<file path="src/rtl/carus_banked_sram_ctrl.sv">
// Multi-bank SRAM controller for the Carus NMC memory: one request port fanned out to
// NUM_BANKS macros, one-cycle read response, and a retention/wake power-management FSM.
module carus_banked_sram_ctrl #(
  parameter int NUM_BANKS     = 4,
  parameter int BANK_WORDS    = 512,
  parameter int DATA_WIDTH    = 32,
  parameter int INTERLEAVED   = 0,
  parameter int WAKEUP_CYCLES = 8,
  localparam int AddrWidth    = $clog2(NUM_BANKS * BANK_WORDS),
  localparam int BankAw       = $clog2(BANK_WORDS),
  localparam int SelW         = (NUM_BANKS > 1) ? $clog2(NUM_BANKS) : 1,
  localparam int BeW          = DATA_WIDTH / 8
) (
  input  logic                            clk_i,
  input  logic                            rst_i,
  input  logic                            req_i,
  output logic                            gnt_o,
  input  logic                            we_i,
  input  logic [AddrWidth-1:0]            addr_i,
  input  logic [DATA_WIDTH-1:0]           wdata_i,
  input  logic [BeW-1:0]                  be_i,
  output logic                            rvalid_o,
  output logic [DATA_WIDTH-1:0]           rdata_o,
  output logic                            err_o,
  input  logic                            ret_req_i,
  output logic                            ret_ack_o,
  output logic [NUM_BANKS-1:0]            bank_req_o,
  output logic                            bank_we_o,
  output logic [BankAw-1:0]               bank_addr_o,
  output logic [DATA_WIDTH-1:0]           bank_wdata_o,
  output logic [BeW-1:0]                  bank_be_o,
  input  logic [NUM_BANKS*DATA_WIDTH-1:0] bank_rdata_i,
  output logic [NUM_BANKS-1:0]            bank_set_retentive_no
);

  localparam int WakeLoad = (WAKEUP_CYCLES > 1) ? (WAKEUP_CYCLES - 1) : 0;
  localparam int CntW     = (WakeLoad > 0) ? $clog2(WakeLoad + 1) : 1;

  typedef enum logic [1:0] {
    ST_ACTIVE,
    ST_DRAIN,
    ST_RETENTION,
    ST_WAKE
  } state_e;

  state_e                r_state;
  state_e                w_state_next;
  logic [CntW-1:0]       r_wake_cnt;
  logic [CntW-1:0]       w_wake_cnt_next;

  logic [SelW-1:0]       w_sel;
  logic [BankAw-1:0]     w_bank_addr;
  logic                  w_oor;
  logic                  w_gnt;
  logic                  w_bank_go;

  logic                  r_rvalid;
  logic                  r_err;
  logic                  r_rd;
  logic [SelW-1:0]       r_sel;
  logic [DATA_WIDTH-1:0] r_rdata_hold;
  logic [DATA_WIDTH-1:0] w_slice;
  logic [DATA_WIDTH-1:0] w_rdata;

  // Address decode; only a non-power-of-2 contiguous map can fall off the end.
  if (NUM_BANKS == 1) begin : g_single
    assign w_sel       = '0;
    assign w_bank_addr = addr_i[BankAw-1:0];
    assign w_oor       = 1'b0;
  end else if (INTERLEAVED != 0) begin : g_interleaved
    assign w_sel       = addr_i[SelW-1:0];
    assign w_bank_addr = addr_i[AddrWidth-1:SelW];
    assign w_oor       = 1'b0;
  end else begin : g_contiguous
    localparam logic [AddrWidth:0] Limit = (AddrWidth + 1)'(NUM_BANKS * BANK_WORDS);
    assign w_sel       = addr_i[AddrWidth-1:BankAw];
    assign w_bank_addr = addr_i[BankAw-1:0];
    assign w_oor       = ({1'b0, addr_i} >= Limit);
  end

  assign w_gnt     = req_i & (r_state == ST_ACTIVE) & ~ret_req_i & ~rst_i;
  assign w_bank_go = w_gnt & ~w_oor;
  assign gnt_o     = w_gnt;

  for (genvar gi = 0; gi < NUM_BANKS; gi++) begin : g_bank_sel
    assign bank_req_o[gi] = w_bank_go & (w_sel == SelW'(gi));
  end

  assign bank_we_o    = w_bank_go & we_i;
  assign bank_addr_o  = w_bank_go ? w_bank_addr : '0;
  assign bank_wdata_o = w_bank_go ? wdata_i     : '0;
  assign bank_be_o    = w_bank_go ? be_i        : '0;

  always_ff @(posedge clk_i or posedge rst_i) begin
    if (rst_i) begin
      r_rvalid     <= 1'b0;
      r_err        <= 1'b0;
      r_rd         <= 1'b0;
      r_sel        <= '0;
      r_rdata_hold <= '0;
    end else begin
      r_rvalid <= w_gnt;
      r_err    <= w_gnt & w_oor;
      r_rd     <= w_bank_go & ~we_i;
      if (w_gnt) begin
        r_sel <= w_sel;
      end
      if (r_rvalid) begin
        r_rdata_hold <= w_rdata;
      end
    end
  end

  // The macros register their read data, so the slice is valid in the response cycle.
  always_comb begin
    w_slice = '0;
    for (int b = 0; b < NUM_BANKS; b++) begin
      if (r_sel == SelW'(b)) begin
        w_slice = bank_rdata_i[b*DATA_WIDTH +: DATA_WIDTH];
      end
    end
  end

  assign w_rdata  = r_rvalid ? (r_rd ? w_slice : '0) : r_rdata_hold;
  assign rdata_o  = w_rdata;
  assign rvalid_o = r_rvalid;
  assign err_o    = r_err;

  always_ff @(posedge clk_i or posedge rst_i) begin
    if (rst_i) begin
      r_state    <= ST_ACTIVE;
      r_wake_cnt <= '0;
    end else begin
      r_state    <= w_state_next;
      r_wake_cnt <= w_wake_cnt_next;
    end
  end

  always_comb begin
    w_state_next          = r_state;
    w_wake_cnt_next       = r_wake_cnt;
    ret_ack_o             = 1'b0;
    bank_set_retentive_no = '1;
    case (r_state)
      ST_ACTIVE: begin
        if (ret_req_i) begin
          w_state_next = ST_DRAIN;
        end
      end
      ST_DRAIN: begin
        w_state_next = ST_RETENTION;
      end
      ST_RETENTION: begin
        ret_ack_o             = 1'b1;
        bank_set_retentive_no = '0;
        if (!ret_req_i) begin
          w_state_next    = ST_WAKE;
          w_wake_cnt_next = CntW'(WakeLoad);
        end
      end
      ST_WAKE: begin
        if (r_wake_cnt == '0) begin
          w_state_next = ST_ACTIVE;
        end else begin
          w_wake_cnt_next = r_wake_cnt - 1'b1;
        end
      end
      default: begin
        w_state_next = ST_ACTIVE;
      end
    endcase
  end

endmodule

</file>
<file path="config.mk">
export PLATFORM = ihp-sg13g2
export DESIGN_NAME = carus_banked_sram_ctrl
export DESIGN_NICKNAME = d
export VERILOG_FILES = /design/src/rtl/carus_banked_sram_ctrl.sv
export SDC_FILE = /design/constraint.sdc
export NUM_CORES = 1
export LEC_CHECK = 0
export BUFFER_PORTS_ARGS = -buffer_cell sg13g2_buf_2
export CAP_MARGIN = 40
export CORE_UTILIZATION = 43
export DETAILED_ROUTE_END_ITERATION = 8
export PLACE_DENSITY = 0.92
export SYNTH_ARGS = -nofsm -noshare
export SYNTH_HDL_FRONTEND = slang
export SYNTH_SLANG_ARGS = --single-unit
</file>
<file path="constraint.sdc">
create_clock -name clk_i -period 1.4 [get_ports clk_i]
set_clock_uncertainty 0.15 [all_clocks]
set_input_delay 0.21 -clock clk_i [delete_from_list [all_inputs] [get_ports clk_i]]
set_output_delay 0.21 -clock clk_i [all_outputs]
set_load 0.005 [all_outputs]
</file>
<file path="ihp-sg13g2_excerpts/config.mk">
# From ihp-sg13g2/config.mk (excerpt)
# The design's config.mk overrides what is set with ?=.
export DONT_USE_CELLS += \
sg13g2_lgcp_1 \
sg13g2_sighold \
sg13g2_slgcp_1 \
sg13g2_dfrbp_2
export MIN_ROUTING_LAYER    ?= Metal2
export MAX_ROUTING_LAYER    ?= Metal5
</file>
<file path="ihp-sg13g2_excerpts/tech.lef">
# From ihp-sg13g2/lef/sg13g2_tech.lef (excerpt)
LAYER Metal1
  TYPE ROUTING ;
  DIRECTION HORIZONTAL ;
  PITCH 0.42 ;
  WIDTH 0.16 ;
END Metal1
LAYER Metal2
  TYPE ROUTING ;
  DIRECTION VERTICAL ;
  PITCH 0.48 ;
  WIDTH 0.20 ;
END Metal2
LAYER Metal3
  TYPE ROUTING ;
  DIRECTION HORIZONTAL ;
  PITCH 0.42 ;
  WIDTH 0.20 ;
END Metal3
LAYER Metal4
  TYPE ROUTING ;
  DIRECTION VERTICAL ;
  PITCH 0.48 ;
  WIDTH 0.20 ;
END Metal4
LAYER Metal5
  TYPE ROUTING ;
  DIRECTION HORIZONTAL ;
  PITCH 0.42 ;
  WIDTH 0.20 ;
END Metal5
# From ihp-sg13g2/lef/sg13g2_stdcell.lef (excerpt)
SITE CoreSite
  CLASS CORE ;
  SIZE 0.48 BY 3.78 ;
END CoreSite
</file>
<file path="ihp-sg13g2_excerpts/setRC.tcl">
# From ihp-sg13g2/setRC.tcl (excerpt)
# kohm/um and pF/um, for estimates until the routed wires are extracted.
set_layer_rc -layer Metal2 -resistance 2.53519E-03 -capacitance 1.69121E-04
set_layer_rc -layer Metal3 -resistance 1.54329E-03 -capacitance 1.82832E-04
set_layer_rc -layer Metal4 -resistance 6.31424E-04 -capacitance 1.66454E-04
set_layer_rc -layer Metal5 -resistance 6.84051E-04 -capacitance 8.57431E-05
set_wire_rc -signal -resistance 2.07259E-03 -capacitance 1.73072E-04
set_wire_rc -clock -resistance 2.48603E-03 -capacitance 1.44812E-04
</file>
<file path="ihp-sg13g2_excerpts/cells.lib">
/* Parts of the Liberty data used for synthesis and timing (excerpt, values as in the source).
   Cells: for some kinds of gate, the type with the most instances after synthesis of the first run.
   Some cells of the worst setup path after synthesis of the first run are included. Delay tables
   are given for some arcs of that path, cut to the rows and columns near its slews and loads.
   Further tables are examples, with their first few index points only. Other cells, attributes and
   tables are omitted. */
/* ihp-sg13g2/lib/sg13g2_stdcell_typ_1p20V_25C.lib */
library (sg13g2_stdcell_typ_1p20V_25C) {
  delay_model : table_lookup;
  capacitive_load_unit (1,pf);
  leakage_power_unit : "1pW";
  time_unit : "1ns";
  voltage_unit : "1V";
  nom_temperature : 25;
  nom_voltage : 1.2;
  operating_conditions (sg13g2_stdcell_typ_1p20V_25C) {
    process : 1;
    temperature : 25;
    voltage : 1.2;
  }
  lu_table_template (TIMING_DELAY_7x7ds1) {
    variable_1 : input_net_transition;
    variable_2 : total_output_net_capacitance;
  }
  power_lut_template (passive_POWER_7x1ds1) {
    variable_1 : input_transition_time;
  }
  cell (sg13g2_a21o_1) {
    area : 12.7008;
    cell_leakage_power : 158.296;
    pin (X) {
      direction : "output";
      function : "((A1*A2)+B1)";
    }
    pin (A1) {
      direction : "input";
      capacitance : 0.00271758;
    }
    pin (A2) {
      direction : "input";
      capacitance : 0.00280734;
    }
    pin (B1) {
      direction : "input";
      capacitance : 0.00263163;
    }
  }
  cell (sg13g2_and2_1) {
    area : 9.072;
    cell_leakage_power : 137.61;
    pin (X) {
      direction : "output";
      function : "(A*B)";
    }
    pin (A) {
      direction : "input";
      capacitance : 0.00254256;
    }
    pin (B) {
      direction : "input";
      capacitance : 0.00253612;
    }
  }
  cell (sg13g2_and3_1) {
    area : 12.7008;
    pin (X) {
      direction : "output";
      function : "(A*B*C)";
      timing () {
        related_pin : "C";
        timing_sense : positive_unate;
        timing_type : combinational;
        cell_rise (TIMING_DELAY_7x7ds1) {
          index_1 ("0.0186, 0.0966");
          index_2 ("0.001, 0.0234, 0.039");
          values ( \
            "0.102966, 0.178324, 0.22243", \
            "0.132, 0.208011, 0.252019" \
          );
        }
      }
    }
    pin (A) {
      direction : "input";
      capacitance : 0.00253572;
    }
    pin (B) {
      direction : "input";
      capacitance : 0.00251441;
    }
    pin (C) {
      direction : "input";
      capacitance : 0.00252248;
    }
  }
  cell (sg13g2_dfrbpq_1) {
    area : 48.9888;
    cell_leakage_power : 510.516;
    pin (Q) {
      direction : "output";
      function : "IQ";
      timing () {
        related_pin : "CLK";
        timing_sense : non_unate;
        timing_type : rising_edge;
        cell_fall (TIMING_DELAY_7x7ds1) {
          index_1 ("0.0186, 0.0966, 0.174");
          index_2 ("0.001, 0.0234, 0.039, 0.0648");
          values ( \
            "0.154285, 0.209118, 0.243731, 0.300859", \
            "0.191894, 0.246853, 0.281603, 0.338701", \
            "0.217177, 0.272107, 0.306819, 0.363899" \
          );
        }
      }
    }
    pin (CLK) {
      direction : "input";
      capacitance : 0.00276968;
      internal_power () {
        rise_power (passive_POWER_7x1ds1) {
          index_1 ("0.0186, 0.0966, 0.174");
          values ( \
            "0.0110468, 0.0106605, 0.0106869" \
          );
        }
      }
    }
    pin (D) {
      direction : "input";
      capacitance : 0.00141962;
    }
    pin (RESET_B) {
      direction : "input";
      capacitance : 0.00508666;
    }
    ff (IQ,IQN) {
      clear : "RESET_B'";
      clocked_on : "CLK";
      next_state : "D";
    }
  }
  cell (sg13g2_inv_4) {
    area : 10.8864;
    pin (Y) {
      direction : "output";
      function : "!(A)";
      timing () {
        related_pin : "A";
        timing_sense : negative_unate;
        timing_type : combinational;
        cell_rise (TIMING_DELAY_7x7ds1) {
          index_1 ("0.0966, 0.174, 0.3294");
          index_2 ("0.001, 0.0936");
          values ( \
            "0.031066, 0.126824", \
            "0.0379709, 0.16034", \
            "0.0459545, 0.212193" \
          );
        }
      }
    }
    pin (A) {
      direction : "input";
      capacitance : 0.0112211;
    }
  }
  cell (sg13g2_mux4_1) {
    area : 38.1024;
    cell_leakage_power : 464.975;
    pin (X) {
      direction : "output";
      function : "(A0*(!S0*!S1))+(A1*(S0*!S1))+(A2*(!S0*S1))+(A3*(S0*S1))";
    }
    pin (A0) {
      direction : "input";
      capacitance : 0.0027824;
    }
    pin (A1) {
      direction : "input";
      capacitance : 0.00275974;
    }
    pin (A2) {
      direction : "input";
      capacitance : 0.00278105;
    }
    pin (A3) {
      direction : "input";
      capacitance : 0.00284281;
    }
    pin (S0) {
      direction : "input";
      capacitance : 0.00824878;
    }
    pin (S1) {
      direction : "input";
      capacitance : 0.00501805;
    }
  }
  cell (sg13g2_nor2_2) {
    area : 10.8864;
    pin (Y) {
      direction : "output";
      function : "!(A+B)";
      timing () {
        related_pin : "A";
        timing_sense : negative_unate;
        timing_type : combinational;
        cell_rise (TIMING_DELAY_7x7ds1) {
          index_1 ("0.0186, 0.0966");
          index_2 ("0.001, 0.0234");
          values ( \
            "0.0393946, 0.106203", \
            "0.0627281, 0.136898" \
          );
        }
      }
    }
    pin (A) {
      direction : "input";
      capacitance : 0.00580332;
    }
    pin (B) {
      direction : "input";
      capacitance : 0.00560432;
    }
  }
}
</file>
==> After elaboration in Yosys (flattened, before gate mapping) <==
Index checks and enable logic that the tools add are counted.
{ "word_totals": {"regBits": 41, "inputBits": 180, "output_inout_bits": 90, "elab_cells": 57} }
{ "op_classes": {"add_sub_neg": 1, "n_eq_ne": 13, "n_mux": 18, "bitwise": 12, "n_reduce_logical": 7} }
{ "op_table": {"columns": ["op", "count"], "rows": [
  ["$mux 32", 7],
  ["$eq 2x2->1 const B", 6],
  ["$and 1x1->1", 9],
  ["$mux 9", 1],
  ["$mux 4", 2],
  ["$ne 2x2->1 const B", 4],
  ["$pmux 2 s4", 1],
  ["$eq 2x1->1 const B", 3],
  ["$logic_not 2->1", 3],
  ["$mux 2", 3],
  ["$mux 3", 2],
  ["$pmux 3 s2", 1],
  ["$reduce_and 3->1", 2],
  ["$logic_not 3->1", 1],
  ["$not 1->1", 3],
  ["$sub 3x1->3 const B", 1],
  ["$reduce_bool 2->1", 1],
  ["$mux 1", 1]
]} }

==> Longest topological paths before layout <==
Gate-level depths: netlist of the first run.
{ "depth": {"word_depth": 7, "mapped_depth": 5, "mapped_depth_nobuf": 4} }

==> Worst setup path before layout of the first run <==
OpenSTA, ideal clock, no wires.
{ "synth_path": {"kind": "register to output", "from": "reg r_state[0]", "to": "out bank_req_o[2]", "arrival_ns": 0.801, "setup_slack_ns": 0.239, "path_stages_with_launch": 6, "path_buffers": 1, "cell_sequence": "dfrbpq_1 nor2_2 nand3_1 inv_4 buf_8 and3_1"} }
{ "synth_between": {"elab_chain_len": 5} }
{ "synth_rtl": {"columns": ["element", "line_no", "text"], "rows": [
  ["from (decl)", "46", "state_e r_state;"],
  ["from (signal assigned)", "134", "r_state <= w_state_next;"],
  ["$logic_not 2->1", "81", "assign w_gnt = req_i & (r_state == ST_ACTIVE) & ~ret_req_i & ~rst_i;"],
  ["$and 1x1->1 (3 in a row)", "81", null],
  ["$and 1x1->1", "86", "assign bank_req_o[gi] = w_bank_go & (w_sel == SelW'(gi));"],
  ["to (decl)", "27", "output logic [NUM_BANKS-1:0] bank_req_o,"]
]} }
No other way between the ends.

==> Worst setup path in the final report of the first run <==
{ "layout_path": {"from": "reg r_state[0]", "to": "out bank_req_o[3]"} }
Same word-level chain as after synthesis.

==> Use of the excerpt's cells after synthesis of the first run <==
{ "synth_cells_by_type": {"columns": ["cell", "count", "area_um2"], "rows": [
  ["a21o_1", 64, 812.9],
  ["and2_1", 49, 444.5],
  ["dfrbpq_1", 41, 2008.5],
  ["mux4_1", 32, 1219.3],
  ["and3_1", 2, 25.4],
  ["inv_4", 1, 10.9],
  ["nor2_2", 1, 10.9],
  ["types not in the excerpt (18)", 94, 943.4],
  ["all cells", 284, 5475.8]
]} }

==> Worst setup path after synthesis of the first run, arc by arc <==
OpenSTA, ideal clock, no wires.
{ "synth_launch": {"kind": "register to output", "launch_clk_at_ns": 0.0000} }
{ "synth_arcs": {"columns": ["cell", "pins", "edges", "input_slew_ns", "fanout", "load_pF", "cell_delay_ns", "out_arrival_ns"], "rows": [
  ["dfrbpq_1", "CLK -> Q", "rise -> fall", 0.0000, 9, 0.0273, 0.2088, 0.2088],
  ["nor2_2", "A -> Y", "fall -> rise", 0.0903, 3, 0.0091, 0.0873, 0.2960],
  ["nand3_1", "B -> Y", "rise -> fall", 0.0612, 4, 0.0195, 0.1831, 0.4792],
  ["inv_4", "A -> Y", "fall -> rise", 0.1818, 6, 0.0486, 0.1024, 0.5816],
  ["buf_8", "A -> X", "rise -> rise", 0.0833, 10, 0.0284, 0.0981, 0.6797],
  ["and3_1", "C -> X", "rise -> rise", 0.0304, 1, 0.0050, 0.1208, 0.8006]
]} }
{ "synth_capture": {"arrival_ns": 0.8006, "required_time_ns": 1.0400, "setup_slack_ns": 0.2394} }

==> qor.csv, run 1 <==
metric,value,unit
status,finished with violations,
failing checks,negative setup slack,
root buffer cell,buf_4,
type of the most critical hold path,in -> reg,
Initial Utilization,44.47,%
antenna cells,0,
largest net degree at the start of global routing,9,
Post-Syn Instances,284,
"wirelength, routed",21330,um
worst min-delay path startpoint,ret_req_i,
Layout fillers,524,
Stages on worst setup path,6,
"Clk pin slew, worst setup/hold paths",0.04,ns
PortBufs,268,
first-pass GRT wire length,27970,um
synth unique cells,25,
Worst path slowest cell,nand3_1,
Detail Placement HPWL,16100,um
Max-Slew Margin vs Limit,90.40,%
vias in the first global route,3576,
Most used DFF post-synth,dfrbpq_1,
"Worst Path Class, Setup",reg -> out,
crit-path max FO,8,
Placer Congestion,0.6735,
Tightest Pin Transition,0.2406,ns
area delta synth->final,67.20,%
initial DRC count,401,
worst ir drop on vdd,0.005257,V
hold-critical path depth,3,
total of max-cap violations,0,
Setup Viol. Count Final,81,
CTS tree,built,
P_leak,293.3,nW
worst stage delay on the critical path,0.20,ns
io pins,270,
via count,3643,
multi-input logic area,3063,um^2
Crit path arrival time,1.19,ns
Tap Cells,0,
Final ANT Viol Nets,0,
CP Launch Type,flip-flop,
buffer and inverter count on the worst path,3,
Die Y,147.8,um
Syn Area/Cell,19.28,um^2
reg2reg setup slack,0.21,ns
final hold violations,0,
Syn. warnings,1,
Initial DRT Pass Iterations,6,
Synth Register Bits,41,
total power draw,4.530,mW
Residual DRC,0,
total track usage,11.72,%
Crit. End Element,output port,
pins over their fanout limit,0,
Setup crit end,bank_req_o[3],
top achievable clock speed,0.6436,GHz
Critical R2R Launch,r_state[0]$_DFFE_PP0P_,
clk sinks,41,
Placement Rows,29,
number of antenna violations at the first check in global routing,0,
Avg Vias per Cell,5.701,
CTS Buf Count,9,
Final min period,1.554,ns
FF-to-FF path depth,5,
PD cells,494.7,nW/um^2
final count of pins violating max slew,0,
die width,147.8,um
clock latency on the worst-skew pair,0.23,ns
mapped cell area,5476,um^2
Register Area,2018,um^2
H-Tree Level Count,3,
Final period util,111.0,%
Worst EP required,1.04,ns
Crit path max-delay family,simple AND/OR/NAND/NOR gates,
Hold WS,0.06902,ns
Core Region,12310,um^2
die area,21860,um^2
share of post-route cells with drive strength above 1,51.64,%
gr ovfl total,0,
Nets,814,
Yosys top cell by area,dfrbpq_1,
CTS Buffer Depth,2,
top post-synthesis cells by area,"dfrbpq_1, mux4_1, a21o_1",
wire per inst,33.38,um
Yosys top cell area share,36.68,%
Synth Net Count,464,
RR Endpoint,r_sel[0]$_DFFE_PP0P_,
final worst slack,-0.1537,ns
CP startpoint,r_state[0]$_DFFE_PP0P_,
worst-path cell chain,nor2_2 -> nand3_1 -> inv_4 -> buf_4 -> and3_1 -> buf_2,
post-synthesis sequential area ratio,36.68,%
RSZ-0062 raised after global routing,yes,
worst min path at each step:
stage / to / slack [ns]
floorplan: r_rd$_DFF_PP0_ / 0.12
global placement: r_wake_cnt[1]$_DFFE_PP0P_ / 0.16
detailed placement: r_wake_cnt[1]$_DFFE_PP0P_ / 0.17
CTS: r_sel[0]$_DFFE_PP0P_ / 0.05
global route: r_state[0]$_DFFE_PP0P_ / 0.06
finish: r_state[0]$_DFFE_PP0P_ / 0.07
state kept, by name, indices dropped and copies added, names as in the netlist:
name / count
r_sel: 2
r_rdata_hold: 32
r_rd: 1
r_state: 2
rvalid_o: 1
r_wake_cnt: 3
where the power goes:
| group | internal (mW) | switching, mW | total, mW |
|---|---|---|---|
| registers | 1.72 | 0.0626 | 1.78 |
| logic | 1.44 | 0.788 | 2.23 |
| clock network | 0.251 | 0.273 | 0.524 |
worst reg2reg max path, stage by stage, from the launching register on:
cell      delay, ns
dfrbpq_2       0.19
nor2_2         0.07
nand3_1        0.20
inv_4          0.12
buf_1          0.15
mux2_2         0.20
kinds of logic after synthesis:
| logic type | count (synthesis) | share of synthesized area [%] |
|---|---|---|
| muxes | 34 | 22.96 |
| other | 1 | 0.1325 |
| buffers and inverters | 35 | 7.356 |
| AOI/OAI and AO/OA | 73 | 16.40 |
| DFF | 41 | 36.68 |
| and+or+nand+nor | 100 | 16.47 |
through the flow:
stage                     instances  setup WS, ns  setup TNS (ns)  util (%)  instance area [um^2]
after detailed placement        570       0.01067               0     65.41                  8054
final                           639       -0.1537          -6.501     74.36                  9155
after global routing            639       -0.2030          -11.27     74.36                  9155
after CTS                       620      -0.06905          -1.635     71.57                  8813
after global placement          570       0.08261               0     65.41                  8054
after floorplan                 284        0.1178               0         -                  5476
cells in the final DEF (no fill, tap or decap):
cell type      synthesis  layout
a21o_1                64      64
a21oi_1                4       4
a22oi_1                2       2
and2_1                49      48
and2_2                 0       1
and3_1                 2       2
buf_1                  9      56
buf_16                 0      11
buf_2                 10     282
buf_4                  1      12
buf_8                  8      14
dfrbpq_1              41      36
dfrbpq_2               0       5
dlygate4sd3_1          0       1
inv_1                  6      12
inv_2                  0       1
inv_4                  1       1
mux2_1                 1       1
mux2_2                 1       1
mux4_1                32      32
nand2_1                2       2
nand2b_1               3       3
nand3_1                1       1
nor2_1                 6       5
nor2_2                 1       2
nor2b_1               32      32
nor3_1                 3       3
o21ai_1                3       3
or2_1                  1       1
tielo                  1       1
layout make-up:
cell class                 count  share of cell area [%]
multi-input combinational    207                   33.45
sequential                    41                   22.04
inverter                       7                  0.4954
timing repair buffer         367                   42.09
tie                            1                 0.07927
clock inverter                 7                  0.4162
clock buffer                   9                   1.427
layer usage:
layer / track usage [%] / wire (um) / vias to the layer above
Metal1: - / - / 1778
Metal2: 29.75 / 10800 / 1656
Metal3: 18.35 / 9195 / 207
Metal4: 0.1268 / 1331 / 2
Metal5: 0 / 0 / -
timing repair:
action,in CTS,in global routing
endpoints found under the hold margin,1,0
hold buffers,1,0
resized for setup,31,24
pin swaps,48,17
setup buffers,33,20
setup endpoints to repair,69,85
synthesized netlist by cell type (3+ instances only):
cell      instances
nand2b_1          3
o21ai_1           3
inv_1             6
and2_1           49
nor3_1            3
a21o_1           64
buf_1             9
dfrbpq_1         41
nor2b_1          32
mux4_1           32
a21oi_1           4
buf_2            10
buf_8             8
nor2_1            6
No activity file was read; power rests on OpenSTA's default activity.
==> run 2: changes to the inputs <==
Settings changed: ABC_AREA set to 1, CORE_UTILIZATION 43 to 45, PLACE_DENSITY 0.92 to 0.89.
==> qor.csv, run 2 <==
metric,value,unit,change
Post-Syn Instances,554,,+95%
Synth Net Count,734,,+58%
wire per inst,25.20,um,-24%
CTS Buffer Depth,2,,unchanged
gr ovfl total,0,,unchanged
Most used DFF post-synth,dfrbpq_1,,
Tap Cells,0,,unchanged
crit-path max FO,4,,-4
Yosys top cell area share,27.53,%,-9.1 points
Final min period,1.515,ns,-0.03920 ns
Tightest Pin Transition,0.2429,ns,+0.002264 ns
largest family of logic cells by synthesized area,simple AND/OR/NAND/NOR gates,,
top-count cell post-synth,nand2_1,,
Initial DRT Pass Iterations,5,,-1
Crit path arrival time,1.15,ns,-0.04 ns
synth unique cells,24,,-4.0%
worst hold endpoint,r_state[0]$_DFFE_PP0P_,,
root buffer cell,buf_4,,
reg2reg setup slack,-0.06,ns,-0.27 ns
Die Y,162.3,um,+9.8%
mux share of post-synthesis cell area,0,%,-23 points
Metal3 routed WL,10360,um,+13%
die area,26350,um^2,+21%
via count,4600,,+26%
Metal4 wire len,900,um,-32%
"commonest non-fill, non-tap cells in the layout","buf_2, nor2b_2, nand2_2",,
Placer Congestion,0.6553,,-2.7%
Top Registers,"r_rdata_hold x32, r_wake_cnt x3",,
Avg Vias per Cell,4.915,,-14%
first-pass GRT wire length,32980,um,+18%
dpl cells,842,,+48%
commonest cells in the netlist,"nand2_1, nor2b_2, nand2_2, nor2_2, nor2b_1",,
total power draw,5.964,mW,+32%
worst ir drop on vdd,0.01103,V,+110%
Nets,1111,,+36%
buffer and inverter count on the worst path,4,,+1
hold-critical path depth,3,,unchanged
die width,162.3,um,+9.8%
largest net degree at the start of global routing,9,,unchanged
"most common cell after layout, fill and taps aside",buf_2,,
Core Region,15810,um^2,+28%
CP dominant cell by count,nand2_2,,
CTS Buf Count,9,,unchanged
final worst slack,-0.1145,ns,+0.03920 ns
H-Tree Level Count,3,,unchanged
post-synthesis sequential area ratio,27.53,%,-9.1 points
Syn. warnings,1,,unchanged
clock latency on the worst-skew pair,0.23,ns,about the same
CTS tree,built,,
Layout Cells excl Fill,936,,+46%
vias in the first global route,4640,,+30%
final hold violations,0,,unchanged
RSZ-0062 raised after global routing,yes,,
worst-path cell chain,buf_8 -> nand2_2 -> buf_8 -> buf_2 -> nor2b_2 -> nor2_2 -> nand2_2 -> nand2_2 -> nand2_2 -> buf_2,,
pins over their fanout limit,0,,unchanged
WL Metal2,12330,um,+14%
final count of pins violating max slew,0,,unchanged
max reg flops,32,,unchanged
multi-input logic area,4600,um^2,+50%
antenna cells,0,,unchanged
mapped cell area,7296,um^2,+33%
Placement Rows,33,,+14%
"Worst Path Class, Setup",reg -> out,,
PortBufs,268,,unchanged
"wirelength, routed",23590,um,+11%
largest register by flop count,r_rdata_hold,,
Syn Area/Cell,13.17,um^2,-32%
top post-synthesis cells by area,"dfrbpq_1, nor2b_2, nand2_1",,
Critical R2R Launch,r_sel[0]$_DFFE_PP0P_,,
xor and xnor area share after synthesis,0.1990,%,+0.20 points
P_leak,389.1,nW,+33%
Crit. End Element,output port,,
Layout fillers,698,,+33%
Simple-Gate Fraction of Synth Area,59.09,%,+43 points
total track usage,11.11,%,-0.61 points
clk sinks,41,,unchanged
"Clk pin slew, worst setup/hold paths",0.05,ns,about the same
Setup Viol. Count Final,53,,-35%
RR Endpoint,r_rdata_hold[29]$_DFFE_PP0P_,,
share of post-route cells with drive strength above 1,68.59,%,+17 points
Synth Register Bits,41,,unchanged
worst min-delay path startpoint,ret_req_i,,
top achievable clock speed,0.6603,GHz,+2.6%
Yosys top cell by area,dfrbpq_1,,
type of the most critical hold path,in -> reg,,
Hold WS,0.03891,ns,-0.03010 ns
Final Core Density,72.95,%,-1.4 points
Worst EP required,1.04,ns,about the same
DR top layer,Metal4,,
PD cells,517.2,nW/um^2,+4.5%
worst stage delay on the critical path,0.21,ns,about the same
area delta synth->final,58.05,%,
Worst path slowest cell,dfrbpq_2,,
status,finished with violations,,
failing checks,negative setup slack,,
Detail Placement HPWL,18040,um,+12%
Residual DRC,0,,unchanged
Final period util,108.2,%,-2.8 points
Compound-Gate Fraction of Synth Area,0.5217,%,-16 points
CP Launch Type,flip-flop,,
FF-to-FF path depth,16,,+11
io pins,270,,unchanged
Register Area,2016,um^2,about the same
Final ANT Viol Nets,0,,unchanged
Max-Slew Margin vs Limit,90.31,%,about the same
Crit path max-delay family,buffers and inverters,,
Initial Utilization,46.15,%,+1.7 points
initial DRC count,282,,-30%
total of max-cap violations,0,,unchanged
number of antenna violations at the first check in global routing,0,,unchanged
-- run 2: cell types whose count changed in the layout (fill, tap and decap cells not counted), sizes merged, moves of 38 or more --
cell / delta
and2: -49
inv: +38
nor2b: +112
a21o: -64
nor2: +62
nand2: +176
-- run 2: where the power goes --
group	switching (mW)	internal, mW
Clock	0.292	0.252
Sequential	0.0826	1.95
Combinational	1.57	1.81
-- run 2: area by class of cell --
class / instances / share of cell area (%)
inverter: 45 / 2.486
multi-input combinational: 434 / 39.89
clock buffer: 9 / 1.133
timing repair buffer: 399 / 38.62
clock inverter: 7 / 0.3304
sequential: 41 / 17.48
tie: 1 / 0.06294
-- run 2: cells by family (layout without fill, tap and decap cells) --
family	Yosys count	in the layout
AOI/OAI and AO/OA	4	4
other	1	1
and+or+nand+nor	429	429
DFF	41	41
xor gates and xnor gates	1	1
buffers and inverters	78	460
-- run 2: worst min-delay path, cell delays in order --
cell	delay [ns]
buf_2	0.06
nand2_1	0.04
nand3_1	0.07
-- run 2: timing repair --
action,CTS,global route
gates cloned,0,0
pin swaps,6,11
setup buffers,52,31
hold buffers,1,0
setup endpoints to repair,57,73
endpoints found under the hold margin,1,0
resized for setup,78,67
-- run 2: how the worst max path moves through the flow --
stage / startpoint / end / slack, ns / depth (start not counted)
finish: r_sel[0]$_DFFE_PP0P_ / rdata_o[19] / -0.11 / 10
global placement: r_sel[0]$_DFFE_PP0P_ / rdata_o[16] / 0.06 / 8
CTS: r_sel[1]$_DFFE_PP0P_ / rdata_o[19] / -0.10 / 11
global route: r_sel[0]$_DFFE_PP0P_ / rdata_o[19] / -0.22 / 11
floorplan: rst_i / bank_be_o[0] / 0.14 / 8
detailed placement: r_sel[0]$_DFFE_PP0P_ / rdata_o[12] / 0.01 / 8
-- run 2: routing by layer --
| metal | GRT usage (%) | up-vias |
|---|---|---|
| Metal4 | 0 | 0 |
| Metal1 | - | 2441 |
| Metal5 | 0 | - |
| Metal2 | 27.88 | 1999 |
| Metal3 | 17.71 | 160 |
-- run 2: per-stage QoR --
| stage | setup slack (ns) | cell area (um^2) | setup TNS, ns |
|---|---|---|---|
| after detailed placement | 0.01463 | 9756 | 0 |
| after global placement | 0.06274 | 9756 | 0 |
| after global routing | -0.2193 | 11530 | -9.944 |
| final | -0.1145 | 11530 | -2.536 |
| after CTS | -0.1019 | 10850 | -2.706 |
| after floorplan | 0.1372 | 7299 | 0 |
==> run 3: changes to the inputs <==
Settings changed: CORE_UTILIZATION 45 to 43.
Clock period 1.4 ns to 1.3 ns, I/O delays scaled along.
==> qor.csv, run 3 (synthesis results as in run 2) <==
metric,value,unit,change
Top Registers,"r_rdata_hold x32, r_wake_cnt x3",,
worst min-delay path startpoint,ret_req_i,,
status,finished with violations,,
total of max-cap violations,0,,unchanged
Final ANT Viol Nets,0,,unchanged
worst hold endpoint,r_state[0]$_DFFE_PP0P_,,
failing checks,negative setup slack,,
Initial DRT Pass Iterations,4,,-1
top achievable clock speed,0.6875,GHz,
"most common cell after layout, fill and taps aside",buf_2,,
CTS tree,built,,
Crit. End Element,output port,,
Detail Placement HPWL,18450,um,+2.3%
H-Tree Level Count,3,,unchanged
CTS Buf Count,9,,unchanged
Avg Vias per Cell,4.950,,+0.72%
CP dominant cell by count,nand2_2,,
PortBufs,268,,unchanged
Worst EP required,0.95,ns,-0.09 ns
reg2reg setup slack,0.03,ns,+0.09 ns
DR top layer,Metal4,,
worst stage delay on the critical path,0.27,ns,+0.06 ns
RR Endpoint,r_rdata_hold[13]$_DFFE_PP0P_,,
Nets,1130,,+1.7%
clk sinks,41,,unchanged
root buffer cell,buf_4,,
Setup TNS Final,-6.869,ns,-4.333 ns
type of the most critical hold path,in -> reg,,
Die Y,165.3,um,+1.8%
P_leak,410.7,nW,+5.6%
Core Region,16660,um^2,+5.4%
die width,165.3,um,+1.8%
antenna cells,0,,unchanged
post-route cell area,12090,um^2,+4.9%
area delta synth->final,65.76,%,
share of post-route cells with drive strength above 1,69.74,%,+1.1 points
Final period util,111.9,%,
crit-path max FO,8,,+4
initial DRC count,313,,+11%
"commonest non-fill, non-tap cells in the layout","buf_2, nor2b_2, nand2_2",,
Crit path max-delay family,simple AND/OR/NAND/NOR gates,,
CTS Buffer Depth,2,,unchanged
Metal4 wire len,892,um,-0.89%
worst-path cell chain,nand2_2 -> buf_8 -> buf_16 -> nor2b_2 -> nor2_2 -> nand2_2 -> nand2_2 -> nand2_2 -> buf_2,,
WL Metal2,13410,um,+8.8%
Final min period,1.454,ns,
io pins,270,,unchanged
Placer Congestion,0.6568,,+0.23%
Tightest Pin Transition,0.2391,ns,-0.003780 ns
buffer and inverter count on the worst path,3,,-1
via count,4727,,+2.8%
die area,27310,um^2,+3.6%
Tap Cells,0,,unchanged
number of antenna violations at the first check in global routing,0,,unchanged
wire per inst,25.73,um,+2.1%
clock latency on the worst-skew pair,0.23,ns,about the same
Post-Place Cell Area,10180,um^2,+4.4%
Initial Utilization,43.80,%,-2.4 points
final worst slack,-0.1545,ns,-0.03996 ns
CP Launch Type,flip-flop,,
"wirelength, routed",24580,um,+4.2%
"Clk pin slew, worst setup/hold paths",0.04,ns,about the same
Layout fillers,788,,+13%
total track usage,11.35,%,+0.24 points
Crit path arrival time,1.11,ns,-0.04 ns
final count of pins violating max slew,0,,unchanged
hold-critical path depth,3,,unchanged
Placement Rows,34,,+3.0%
largest register by flop count,r_rdata_hold,,
Setup Viol. Count Final,80,,+51%
Metal3 routed WL,10270,um,-0.90%
pins over their fanout limit,0,,unchanged
gr ovfl total,0,,unchanged
first-pass GRT wire length,34290,um,+4.0%
Max-Slew Margin vs Limit,90.47,%,+0.15 points
largest net degree at the start of global routing,9,,unchanged
worst ir drop on vdd,0.01424,V,+29%
max reg flops,32,,unchanged
PD cells,536.1,nW/um^2,+3.7%
FF-to-FF path depth,11,,-5
vias in the first global route,4828,,+4.1%
total power draw,6.483,mW,+8.7%
Critical R2R Launch,r_sel[1]$_DFFE_PP0P_,,
"Worst Path Class, Setup",reg -> out,,
Residual DRC,0,,unchanged
Worst path slowest cell,dfrbpq_2,,
final hold violations,0,,unchanged
RSZ-0062 raised after global routing,yes,,
run 3: layer usage:
layer   global-route usage, %  vias up
Metal1                      -     2475
Metal2                  29.59     2092
Metal3                  17.16      160
Metal4                      0        0
Metal5                      0        -
run 3: cell type report:
class                   count  area (um^2)  area share, %
flip-flops and latches     41         2014          16.65
multi-input cells         434         4719          39.02
clock buffers               9        130.6          1.080
tie cells                   1        7.258        0.06001
inverters                  45        283.0          2.341
clock inverters             7        38.10         0.3151
repair buffers            418         4901          40.53
run 3: what timing repair did:
action,CTS,global route
hold endpoints to repair,1,1
setup buffers,63,28
pin swaps,33,23
endpoints found under the setup margin,80,89
gates resized for setup,99,66
hold buffers,1,1
run 3: how the worst max path moves through the flow:
stage,from,endpoint,slack [ns],cells past startpoint
6_report,r_sel[0]$_DFFE_PP0P_,rdata_o[24],-0.15,9
2_1_floorplan,rst_i,bank_be_o[0],0.07,8
4_1_cts,r_sel[0]$_DFFE_PP0P_,rdata_o[23],-0.16,8
3_5_place_dp,r_sel[0]$_DFFE_PP0P_,rdata_o[23],-0.03,8
3_3_place_gp,r_sel[0]$_DFFE_PP0P_,rdata_o[24],0.04,8
5_1_grt,r_sel[0]$_DFFE_PP0P_,rdata_o[18],-0.25,9
run 3: power breakdown:
part / switching (mW) / internal (mW)
registers: 0.105 / 2.10
clock network: 0.305 / 0.271
logic: 1.73 / 1.97
total: 2.14 / 4.35
run 3: per-stage QoR:
stage                     instances  util [%]  hold slack [ns]  setup WS (ns)
after floorplan                 554         -          0.09857        0.06719
after global placement          874     61.14           0.1348        0.03601
after detailed placement        874     61.14           0.1396       -0.03494
after CTS                       954     70.01         0.009067        -0.1560
after global routing            955     72.60          0.01861        -0.2499
final                           955     72.60          0.02926        -0.1545
run 3: worst reg2reg max path, stage by stage (launching register included):
cell      delay (ns)
dfrbpq_1        0.19
buf_8           0.09
buf_8           0.09
buf_4           0.11
nor3_2          0.13
nor2_2          0.06
nand2_2         0.04
nand2_2         0.06
buf_1           0.08
buf_1           0.06
buf_1           0.07
nand2_2         0.03
